[config.mk]
export PLATFORM = ihp-sg13g2
export DESIGN_NAME = regbus_arbiter
export DESIGN_NICKNAME = d
export VERILOG_FILES = /design/src/rtl/regbus_pkg.sv /design/src/rtl/rr_arb2.sv /design/src/rtl/regbus_arbiter.sv
export SDC_FILE = /design/constraint.sdc
export NUM_CORES = 1
export LEC_CHECK = 0
export ABC_AREA = 1
export BUFFER_PORTS_ARGS = -buffer_cell sg13g2_buf_4
export CORE_MARGIN = 20
export CORE_UTILIZATION = 52
export DETAILED_ROUTE_END_ITERATION = 6
export PLACE_DENSITY = 0.95
export SLEW_MARGIN = 5
export SYNTH_ARGS = -nofsm -noshare
export SYNTH_HDL_FRONTEND = slang
export SYNTH_HIERARCHICAL = 1
export SYNTH_SLANG_ARGS = --single-unit
[constraint.sdc]
create_clock -name clk -period 1.9 [get_ports clk]
set_input_delay 0.19 -clock clk [delete_from_list [all_inputs] [get_ports clk]]
set_output_delay 0.19 -clock clk [all_outputs]
set_load 0.03 [all_outputs]
[src/rtl/regbus_pkg.sv]
// Shared widths, FSM state encoding and requester ids for the register-bus arbiter.
package regbus_pkg;

  localparam int ADDR_W = 8;
  localparam int DATA_W = 8;

  typedef enum logic [1:0] {
    ST_IDLE  = 2'd0,
    ST_ISSUE = 2'd1,
    ST_WAIT  = 2'd2,
    ST_RESP  = 2'd3
  } state_e;

  typedef enum logic {
    REQ_I2C = 1'b0,
    REQ_SPI = 1'b1
  } req_id_e;

endpackage

[src/rtl/rr_arb2.sv]
// Two-input winner picker with a last-grant pointer; FIXED_PRIO=1 makes I2C win every tie.
module rr_arb2
  import regbus_pkg::*;
#(
  parameter int FIXED_PRIO = 0
) (
  input  logic    clk,
  input  logic    rst_n,
  input  logic    req_i2c_i,
  input  logic    req_spi_i,
  input  logic    upd_i,
  input  req_id_e upd_id_i,
  output logic    valid_o,
  output req_id_e winner_o
);

  req_id_e last_q;
  req_id_e last_d;

  // last-grant pointer register; reset value lets I2C take the first tie
  always_ff @(posedge clk or negedge rst_n) begin
    if (!rst_n) begin
      last_q <= REQ_SPI;
    end else begin
      last_q <= last_d;
    end
  end

  // pointer moves only when a grant is actually issued
  always_comb begin
    last_d = last_q;
    if (upd_i) begin
      last_d = upd_id_i;
    end else begin
      last_d = last_q;
    end
  end

  // winner selection
  always_comb begin
    valid_o  = req_i2c_i | req_spi_i;
    winner_o = REQ_I2C;
    if (req_i2c_i && req_spi_i) begin
      if (FIXED_PRIO != 0) begin
        winner_o = REQ_I2C;
      end else if (last_q == REQ_I2C) begin
        winner_o = REQ_SPI;
      end else begin
        winner_o = REQ_I2C;
      end
    end else if (req_spi_i) begin
      winner_o = REQ_SPI;
    end else begin
      winner_o = REQ_I2C;
    end
  end

endmodule

[src/rtl/regbus_arbiter.sv]
// Arbitrates I2C and SPI register-bus requests onto one register-file port.
// Define REGBUS_ARB_GCNT_EN to build the per-requester 16-bit grant counters.
module regbus_arbiter
  import regbus_pkg::*;
#(
  parameter int RD_LATENCY = 1,
  parameter int FIXED_PRIO = 0
) (
  input  logic              clk,
  input  logic              rst_n,
  input  logic              i2c_req,
  input  logic              i2c_we,
  input  logic [ADDR_W-1:0] i2c_addr,
  input  logic [DATA_W-1:0] i2c_wdata,
  output logic              i2c_gnt,
  output logic              i2c_rvalid,
  output logic [DATA_W-1:0] i2c_rdata,
  input  logic              spi_req,
  input  logic              spi_we,
  input  logic [ADDR_W-1:0] spi_addr,
  input  logic [DATA_W-1:0] spi_wdata,
  output logic              spi_gnt,
  output logic              spi_rvalid,
  output logic [DATA_W-1:0] spi_rdata,
  output logic [ADDR_W-1:0] reg_addr,
  output logic [DATA_W-1:0] reg_wdata,
  output logic              reg_wr,
  output logic              reg_rd,
  input  logic [DATA_W-1:0] reg_rdata,
  output logic [15:0]       i2c_gcnt,
  output logic [15:0]       spi_gcnt
);

  localparam int                LAT_W    = 2;
  localparam logic [LAT_W-1:0]  LAST_LAT = LAT_W'(RD_LATENCY - 1);

  state_e            state_q, state_d;
  req_id_e           win_q, win_d;
  logic              we_q, we_d;
  logic [ADDR_W-1:0] addr_q, addr_d;
  logic [DATA_W-1:0] wdata_q, wdata_d;
  logic [LAT_W-1:0]  lat_q, lat_d;
  logic [DATA_W-1:0] i2c_rdata_q, i2c_rdata_d;
  logic [DATA_W-1:0] spi_rdata_q, spi_rdata_d;
  logic              reg_wr_q, reg_wr_d;
  logic              reg_rd_q, reg_rd_d;
  logic              i2c_gnt_q, i2c_gnt_d;
  logic              spi_gnt_q, spi_gnt_d;
  logic              i2c_rvalid_q, i2c_rvalid_d;
  logic              spi_rvalid_q, spi_rvalid_d;
  logic              arb_valid;
  req_id_e           arb_win;

  rr_arb2 #(
    .FIXED_PRIO (FIXED_PRIO)
  ) u_arb (
    .clk       (clk),
    .rst_n     (rst_n),
    .req_i2c_i (i2c_req),
    .req_spi_i (spi_req),
    .upd_i     (state_q == ST_ISSUE),
    .upd_id_i  (win_q),
    .valid_o   (arb_valid),
    .winner_o  (arb_win)
  );

  // state, latched transaction and registered outputs
  always_ff @(posedge clk or negedge rst_n) begin
    if (!rst_n) begin
      state_q      <= ST_IDLE;
      win_q        <= REQ_I2C;
      we_q         <= 1'b0;
      addr_q       <= 8'h00;
      wdata_q      <= 8'h00;
      lat_q        <= 2'd0;
      i2c_rdata_q  <= 8'h00;
      spi_rdata_q  <= 8'h00;
      reg_wr_q     <= 1'b0;
      reg_rd_q     <= 1'b0;
      i2c_gnt_q    <= 1'b0;
      spi_gnt_q    <= 1'b0;
      i2c_rvalid_q <= 1'b0;
      spi_rvalid_q <= 1'b0;
    end else begin
      state_q      <= state_d;
      win_q        <= win_d;
      we_q         <= we_d;
      addr_q       <= addr_d;
      wdata_q      <= wdata_d;
      lat_q        <= lat_d;
      i2c_rdata_q  <= i2c_rdata_d;
      spi_rdata_q  <= spi_rdata_d;
      reg_wr_q     <= reg_wr_d;
      reg_rd_q     <= reg_rd_d;
      i2c_gnt_q    <= i2c_gnt_d;
      spi_gnt_q    <= spi_gnt_d;
      i2c_rvalid_q <= i2c_rvalid_d;
      spi_rvalid_q <= spi_rvalid_d;
    end
  end

  // next-state and next-output logic; pulses are computed one cycle ahead
  always_comb begin
    state_d      = state_q;
    win_d        = win_q;
    we_d         = we_q;
    addr_d       = addr_q;
    wdata_d      = wdata_q;
    lat_d        = lat_q;
    i2c_rdata_d  = i2c_rdata_q;
    spi_rdata_d  = spi_rdata_q;
    reg_wr_d     = 1'b0;
    reg_rd_d     = 1'b0;
    i2c_gnt_d    = 1'b0;
    spi_gnt_d    = 1'b0;
    i2c_rvalid_d = 1'b0;
    spi_rvalid_d = 1'b0;
    case (state_q)
      ST_IDLE: begin
        if (arb_valid) begin
          win_d = arb_win;
          if (arb_win == REQ_SPI) begin
            we_d    = spi_we;
            addr_d  = spi_addr;
            wdata_d = spi_wdata;
          end else begin
            we_d    = i2c_we;
            addr_d  = i2c_addr;
            wdata_d = i2c_wdata;
          end
          reg_wr_d  = we_d;
          reg_rd_d  = ~we_d;
          i2c_gnt_d = (arb_win == REQ_I2C);
          spi_gnt_d = (arb_win == REQ_SPI);
          state_d   = ST_ISSUE;
        end else begin
          state_d = ST_IDLE;
        end
      end
      ST_ISSUE: begin
        lat_d = 2'd0;
        if (we_q) begin
          state_d = ST_IDLE;
        end else begin
          state_d = ST_WAIT;
        end
      end
      ST_WAIT: begin
        // capture on the final latency cycle so rvalid lines up with the data
        if (lat_q == LAST_LAT) begin
          if (win_q == REQ_SPI) begin
            spi_rdata_d  = reg_rdata;
            spi_rvalid_d = 1'b1;
          end else begin
            i2c_rdata_d  = reg_rdata;
            i2c_rvalid_d = 1'b1;
          end
          state_d = ST_RESP;
        end else begin
          lat_d = lat_q + 2'd1;
        end
      end
      ST_RESP: begin
        state_d = ST_IDLE;
      end
      default: begin
        state_d = ST_IDLE;
      end
    endcase
  end

`ifdef REGBUS_ARB_GCNT_EN
  logic [15:0] i2c_gcnt_q;
  logic [15:0] spi_gcnt_q;

  // grant counters advance after each grant pulse and wrap naturally
  always_ff @(posedge clk or negedge rst_n) begin
    if (!rst_n) begin
      i2c_gcnt_q <= 16'h0000;
      spi_gcnt_q <= 16'h0000;
    end else begin
      if (i2c_gnt_q) begin
        i2c_gcnt_q <= i2c_gcnt_q + 16'h0001;
      end
      if (spi_gnt_q) begin
        spi_gcnt_q <= spi_gcnt_q + 16'h0001;
      end
    end
  end

  assign i2c_gcnt = i2c_gcnt_q;
  assign spi_gcnt = spi_gcnt_q;
`else
  assign i2c_gcnt = 16'h0000;
  assign spi_gcnt = 16'h0000;
`endif

  assign i2c_gnt    = i2c_gnt_q;
  assign spi_gnt    = spi_gnt_q;
  assign i2c_rvalid = i2c_rvalid_q;
  assign spi_rvalid = spi_rvalid_q;
  assign i2c_rdata  = i2c_rdata_q;
  assign spi_rdata  = spi_rdata_q;
  assign reg_addr   = addr_q;
  assign reg_wdata  = wdata_q;
  assign reg_wr     = reg_wr_q;
  assign reg_rd     = reg_rd_q;

endmodule

==> out/metrics.csv, run 1 <==
metric;value;unit
status;completed;
Yosys top cell area share;54.8;%
Syn Inst Count;250;
root buffer cell;buf_4;
via count;1903;
fin crit share;62.6;%
Worst R2R Path Depth;8;
Clk pwr share;9.8;%
max-slew violation count;0;
synth warn;4;
Power Dens Cells;714;nW/um^2
number of setup violations in the final report;0;
Final Power;3.86;mW
Crit Path Max Fanout;8;
# Post-CTS Setup Buffers;0;
RSZ-0062 raised after global routing;no;
sequential power share;51.8;%
Post-DP HPWL;7730;um
H-tree levels;3;
gr usage total;7.94;%
TritonCTS clock tree;built;
Vias/cell;5.32;
DRT iter0 DRCs;79;
post-layout min period;1.19;ns
Peak Freq;841;MHz
vias in the first global route;1954;
Switch Pwr;1.25;mW
final setup skew;0.00440;ns
Unique masters post-synth;19;
Taps Inserted;0;
nets@finish;403;
diode count;0;
die height;128;um
crit start category;register;
CP arrival;1.29;ns
drt pass-1 iters;4;
Die Span X;128;um
internal power;2.61;mW
area of the mapped netlist;4030;um^2
Initial Util;55.4;%
layout cell share with drive strength beyond 1;34.6;%
FILL cells;318;
Avg Inst Size Synth;16.1;um^2
worst hold stages;3;
Worst Max-Slew Pin Slew;0.229;ns
CP Data Required Time;2.00;ns
proportion of power drawn by combinational gates;38.4;%
Die Area;16400;um^2
clock sink total;45;
Max VDD drop;3670;uV
switching part of the total;32.4;%
classification of the worst setup path;register to register;
DRC Markers;0;
placer congestion estimate;0.552;
leakage;160;nW
Synth area leader;dfrbpq_1;
Synth area leaders;dfrbpq_1, nand2_1, buf_1, a21oi_2, o21ai_1;
IO Count;116;
global route overflow;0;
Critical Path End Type;register;
largest net degree at the start of global routing;9;
Area Growth Syn to Fin;34.3;%
Setup Slack @ Placement;0.687;ns
Hold Vio Cnt, Final;0;
worst setup margin;0.711;ns
WL final;9270;um
Avg WL per Cell;25.9;um
Num CTS Buffers;9;
hold_buf cts;0;
port bufs;83;
standard-cell row count;22;
Max clock buf depth;2;
max-fanout violation count;0;
worst hold path type;input port to register;
first-pass GRT wire length;13800;um
Skew-Pair Late Insertion Delay;0.23;ns
clock-pin slew on the worst setup and hold paths;0.05;ns
CTS resizes;0;
max_slew headroom;90.9;%
register area share after synthesis;54.8;%
Core ar.;7260;um^2
#FFs+latches synth;45;
initial antenna violation count;0;
antenna viol nets, final;0;
Final TNS setup;0;ns
max_cap viols;0;
[metal layers]
| layer | global-route usage, % | share of wire, % | wire (um) |
|---|---|---|---|
| Metal3 | 11.3 | 40 | 3700 |
| Metal2 | 21.8 | 58 | 5340 |
| Metal4 | 0.0876 | 2.5 | 232 |
| Metal5 | 0 | 0 | 0 |
[worst paths after layout]
path | slack (ns) | startpoint | endpoint
worst max-delay path | 0.71 | u_arb/last_q | reg_addr[4]
worst min-delay path | 0.15 | reg_rdata[5] | i2c_rdata[5]
worst max register to register | 0.71 | u_arb/last_q | reg_addr[4]
worst min register to register | 0.29 | u_arb/last_q | u_arb/last_q
max in group asynchronous | 1.20 | rst_n | we_q
min in group asynchronous | 0.16 | rst_n | i2c_rvalid
[power by group through the flow]
stage	Combinational (mW)	Clock [mW]	Sequential, mW
finish	1.48	0.379	2.00
global route	1.60	0.416	2.02
CTS	1.50	0.386	2.00
detailed placement	1.48	0	2.01
global placement	1.44	0	2.00
floorplan	0.585	0	2.30
[layout by cell type (no fill, tap or decap)]
master,n
nor2_1,16
nor2_2,6
dfrbpq_1,45
nand2_1,41
inv_2,6
inv_1,14
a21oi_2,14
tielo,32
buf_1,23
a21oi_1,4
nor3_2,1
buf_4,92
nand3_1,5
nand2_2,3
nand2b_1,17
buf_2,2
nand4_1,16
o21ai_1,21
[area by class of cell]
class | count | area (um^2) | share of cell area, %
Tie cell | 32 | 232 | 4.29
Clock buffer | 9 | 131 | 2.42
Clock inverter | 3 | 16.3 | 0.302
Inverter | 17 | 103 | 1.91
Timing Repair Buffer | 108 | 1390 | 25.7
Multi-Input combinational cell | 144 | 1330 | 24.6
Sequential cell | 45 | 2200 | 40.8
[metrics by stage]
step | util [%] | hold slack (ns) | cell area, um^2 | instances
finish | 74.5 | 0.150 | 5410 | 358
global route | 74.5 | 0.140 | 5410 | 358
CTS | 74.5 | 0.141 | 5410 | 358
detailed placement | 72.4 | 0.279 | 5260 | 346
global placement | 72.4 | 0.272 | 5260 | 346
floorplan | - | 0.258 | 4250 | 281
[Yosys cell counts (all sizes together)]
master	n
dfrbpq	45
nand2	44
buf	43
nor2	22
o21ai	21
a21oi	18
inv	17
nand2b	17
nand4	16
nand3	5
nor3	1
tielo	1
[critical path, stage by stage (launching register included)]
cell and delay (ns):
dfrbpq_1 0.19, inv_1 0.04, a21oi_2 0.09, inv_1 0.14, buf_1 0.19, buf_1 0.19, nand2b_1 0.09, o21ai_1 0.06
a21oi_2 0.07
[flip-flops by register name (all words and copies together), names as in the netlist, 2 cells and up]
| register | count |
|---|---|
| i2c_rdata | 8 |
| reg_addr | 8 |
| reg_wdata | 8 |
| spi_rdata | 8 |
| lat_q | 2 |
| state_q | 2 |
[cells by family (layout without fill, tap and decap cells)]
| kind of cell | count (synthesis) | count (layout) | synth area share [%] |
|---|---|---|---|
| simple gates | 105 | 105 | 22.4 |
| other cells | 1 | 32 | 0.180 |
| compound gates | 39 | 39 | 10.7 |
| flops | 45 | 45 | 54.8 |
| buf+inv | 60 | 137 | 12.0 |
Note: power is estimated with default switching activity, not from simulation.
==> run 2: changes to the inputs <==
--- a/config.mk
+++ b/config.mk
@@ -5,12 +5,12 @@
 export SDC_FILE = /design/constraint.sdc
 export NUM_CORES = 1
 export LEC_CHECK = 0
-export ABC_AREA = 1
+export ABC_AREA = 0
 export BUFFER_PORTS_ARGS = -buffer_cell sg13g2_buf_4
 export CORE_MARGIN = 20
-export CORE_UTILIZATION = 52
+export CORE_UTILIZATION = 43
 export DETAILED_ROUTE_END_ITERATION = 6
-export PLACE_DENSITY = 0.95
+export PLACE_DENSITY = 0.89
 export SLEW_MARGIN = 5
 export SYNTH_ARGS = -nofsm -noshare
 export SYNTH_HDL_FRONTEND = slang
==> constraint.sdc (replaced) <==
create_clock -name clk -period 0.98 [get_ports clk]
set_input_delay 0.098 -clock clk [delete_from_list [all_inputs] [get_ports clk]]
set_output_delay 0.098 -clock clk [all_outputs]
set_load 0.03 [all_outputs]
==> out/metrics.csv, run 2 <==
metric;value;unit;change
via count;1355;;-29%
DRC Markers;0;;unchanged
area of the multi-input gates;1220;um^2;-8.3%
Core ar.;8530;um^2;+17%
drt pass-1 iters;4;;unchanged
Clk pwr share;9.5;%;-0.3 points
Crit Path Max Fanout;5;;-3
Skew-Pair Late Insertion Delay;0.22;ns;about the same
Num CTS Buffers;9;;unchanged
WL Metal4;49;um;-79%
classification of the worst setup path;register to register;;
fin area;5300;um^2;-2.0%
fin crit share;94.1;%;+32 points
internal power;5.59;mW;+110%
TritonCTS clock tree;built;;
placed cell areas;5120;um^2;-2.8%
mux cell area share after synthesis;24.1;%;+24 points
Power Dens Cells;1450;nW/um^2;+100%
Critical Path End Type;register;;
Worst R2R Path Depth;5;;-3
sequential power share;51.0;%;-0.8 points
Vias/cell;4.91;;-7.6%
IO Count;116;;unchanged
first-pass GRT wire length;12100;um;-13%
root buffer cell;buf_4;;
Unique masters post-synth;24;;+5
diode count;0;;unchanged
switching part of the total;27.3;%;-5.1 points
antenna viol nets, final;0;;unchanged
compound-cell area share of the yosys netlist;1.98;%;-8.7 points
Metal3 wire len;3070;um;-17%
register area share after synthesis;57.4;%;+2.7 points
hold_buf cts;0;;unchanged
initial antenna violation count;0;;unchanged
Main synth FF type;dfrbpq_1;;
combinational family with the most area after synthesis;multiplexers;;
Setup Slack @ Placement;0.00961;ns;-0.677 ns
global route overflow;0;;unchanged
worst setup margin;0.0574;ns;-0.653 ns
status;completed;;
proportion of power drawn by combinational gates;39.5;%;+1.1 points
nets@finish;321;;-20%
Initial Util;45.0;%;-10 points
final setup skew;0.00753;ns;+0.00313 ns
clock sink total;45;;unchanged
Syn Inst Count;171;;-32%
max_cap viols;0;;unchanged
most frequent cells in the layout;buf_4, mux2_1, dfrbpq_1, tielo;;
Die Area;18100;um^2;+10%
# Post-CTS Setup Buffers;0;;unchanged
largest net degree at the start of global routing;9;;unchanged
CP arrival;1.03;ns;-0.26 ns
CP max-delay cell;dfrbpq_1;;
Simple-Gate Fraction of Synth Area;5.62;%;-17 points
Peak Freq;1080;MHz;+29%
Metal2 wire length;5090;um;-4.5%
Max stage delay on crit path;0.18;ns;about the same
hold path start;reg_rdata[4];;
most used cell, CP;mux2_1;;
placer congestion estimate;0.576;;+4.4%
FILL cells;424;;+33%
Core Util, Final;62.1;%;-12 points
H-tree levels;3;;unchanged
RSZ-0062 raised after global routing;no;;
gr usage total;6.52;%;-1.4 points
layout cell share with drive strength beyond 1;39.1;%;+4.5 points
commonest non-fill, non-tap cell in the layout;buf_4;;
WL final;8220;um;-11%
port bufs;83;;unchanged
sequential cell area;2200;um^2;unchanged
Max VDD drop;6930;uV;+89%
synth warn;4;;unchanged
Final TNS setup;0;ns;unchanged
clock-pin slew on the worst setup and hold paths;0.05;ns;about the same
Synth area leaders;dfrbpq_1, mux2_1, buf_1, buf_8, buf_16;;
post-layout min period;0.923;ns;-0.267 ns
Post-DP HPWL;7030;um;-9.0%
Max clock buf depth;2;;unchanged
worst hold stages;2;;-1
DRT iter0 DRCs;47;;-41%
leakage;247;nW;+54%
vias in the first global route;1548;;-21%
Avg Inst Size Synth;22.5;um^2;+39%
number of setup violations in the final report;0;;unchanged
R2R Path Start;u_arb/last_q;;
worst hold path type;input port to register;;
max_slew headroom;91.1;%;+0.24 points
Switch Pwr;2.10;mW;+68%
XOR/XNOR Fraction of Synth Area;0;%;unchanged
Synth top cells by count;mux2_1, dfrbpq_1, buf_1;;
max-slew violation count;0;;unchanged
Area Growth Syn to Fin;38.0;%;
cells along the critical path;nand2b_1 -> and2_2 -> buf_4 -> mux2_1 -> mux2_1;;
die height;134;um;+5.1%
area of the mapped netlist;3840;um^2;-4.6%
standard-cell row count;24;;+9.1%
max-fanout violation count;0;;unchanged
Worst R2R Setup Slack;0.06;ns;-0.65 ns
CP Data Required Time;1.09;ns;-0.91 ns
#FFs+latches synth;45;;unchanged
final hold slack;0.0667;ns;-0.0830 ns
Hold Vio Cnt, Final;0;;unchanged
Hold Path Sink;spi_rdata[4];;
CTS resizes;0;;unchanged
R2R Path End;reg_addr[6];;
Worst Max-Slew Pin Slew;0.223;ns;-0.00608 ns
Die Span X;134;um;+5.1%
Taps Inserted;0;;unchanged
most frequent cell after synthesis;mux2_1;;
Synth area leader;dfrbpq_1;;
crit start category;register;;
Yosys top cell area share;57.4;%;+2.7 points
Avg WL per Cell;29.8;um;+15%
-- run 2: worst max path at each step --
| stage | start | end | cells past startpoint |
|---|---|---|---|
| floorplan | u_arb/last_q | we_q | 5 |
| global placement | u_arb/last_q | reg_addr[4] | 5 |
| detailed placement | u_arb/last_q | reg_addr[3] | 5 |
| CTS | u_arb/last_q | reg_addr[3] | 5 |
| global route | u_arb/last_q | reg_wdata[2] | 5 |
| finish | u_arb/last_q | reg_addr[6] | 5 |
-- run 2: power by group through the flow --
stage          clock network, mW  registers, mW  logic (mW)
6_report                   0.731           3.92        3.04
5_1_grt                    0.825           4.00        3.21
4_1_cts                    0.764           3.94        3.03
3_5_place_dp                   0           3.97        3.04
3_3_place_gp                   0           3.95        2.98
2_1_floorplan                  0           4.55        1.23
-- run 2: metrics by stage --
step	cells	total power, mW
floorplan	202	5.77
global placement	264	6.93
detailed placement	264	7.00
CTS	276	7.74
global route	276	8.03
finish	276	7.69
-- run 2: cell type report --
| class | count | share of cell area, % |
|---|---|---|
| flip-flops and latches | 45 | 41.6 |
| repair buffers | 102 | 27.8 |
| multi-input cells | 81 | 23.0 |
| tie cells | 32 | 4.38 |
| clock buffers | 9 | 2.46 |
| inverters | 4 | 0.411 |
| clock inverters | 3 | 0.308 |
-- run 2: kinds of logic (layout without fill, tap and decap cells) --
| family | after synthesis | after routing |
|---|---|---|
| mux | 51 | 51 |
| flops | 45 | 45 |
| other cells | 1 | 32 |
| compound gates | 8 | 8 |
| buf+inv | 44 | 118 |
| simple gates | 22 | 22 |
-- run 2: critical path: cells and delay by family, from the launching register on --
kind | cells | cell delay, ns
mux | 2 | 0.28
simple gates | 2 | 0.21
flops | 1 | 0.18
buf+inv | 1 | 0.13
-- run 2: layer usage --
layer | global-route usage (%) | vias to the layer above | share of wire, %
Metal2 | 18.6 | 585 | 62
Metal3 | 8.74 | 8 | 37
Metal5 | 0 | - | 0
Metal1 | - | 762 | -
Metal4 | 0 | 0 | 0.60
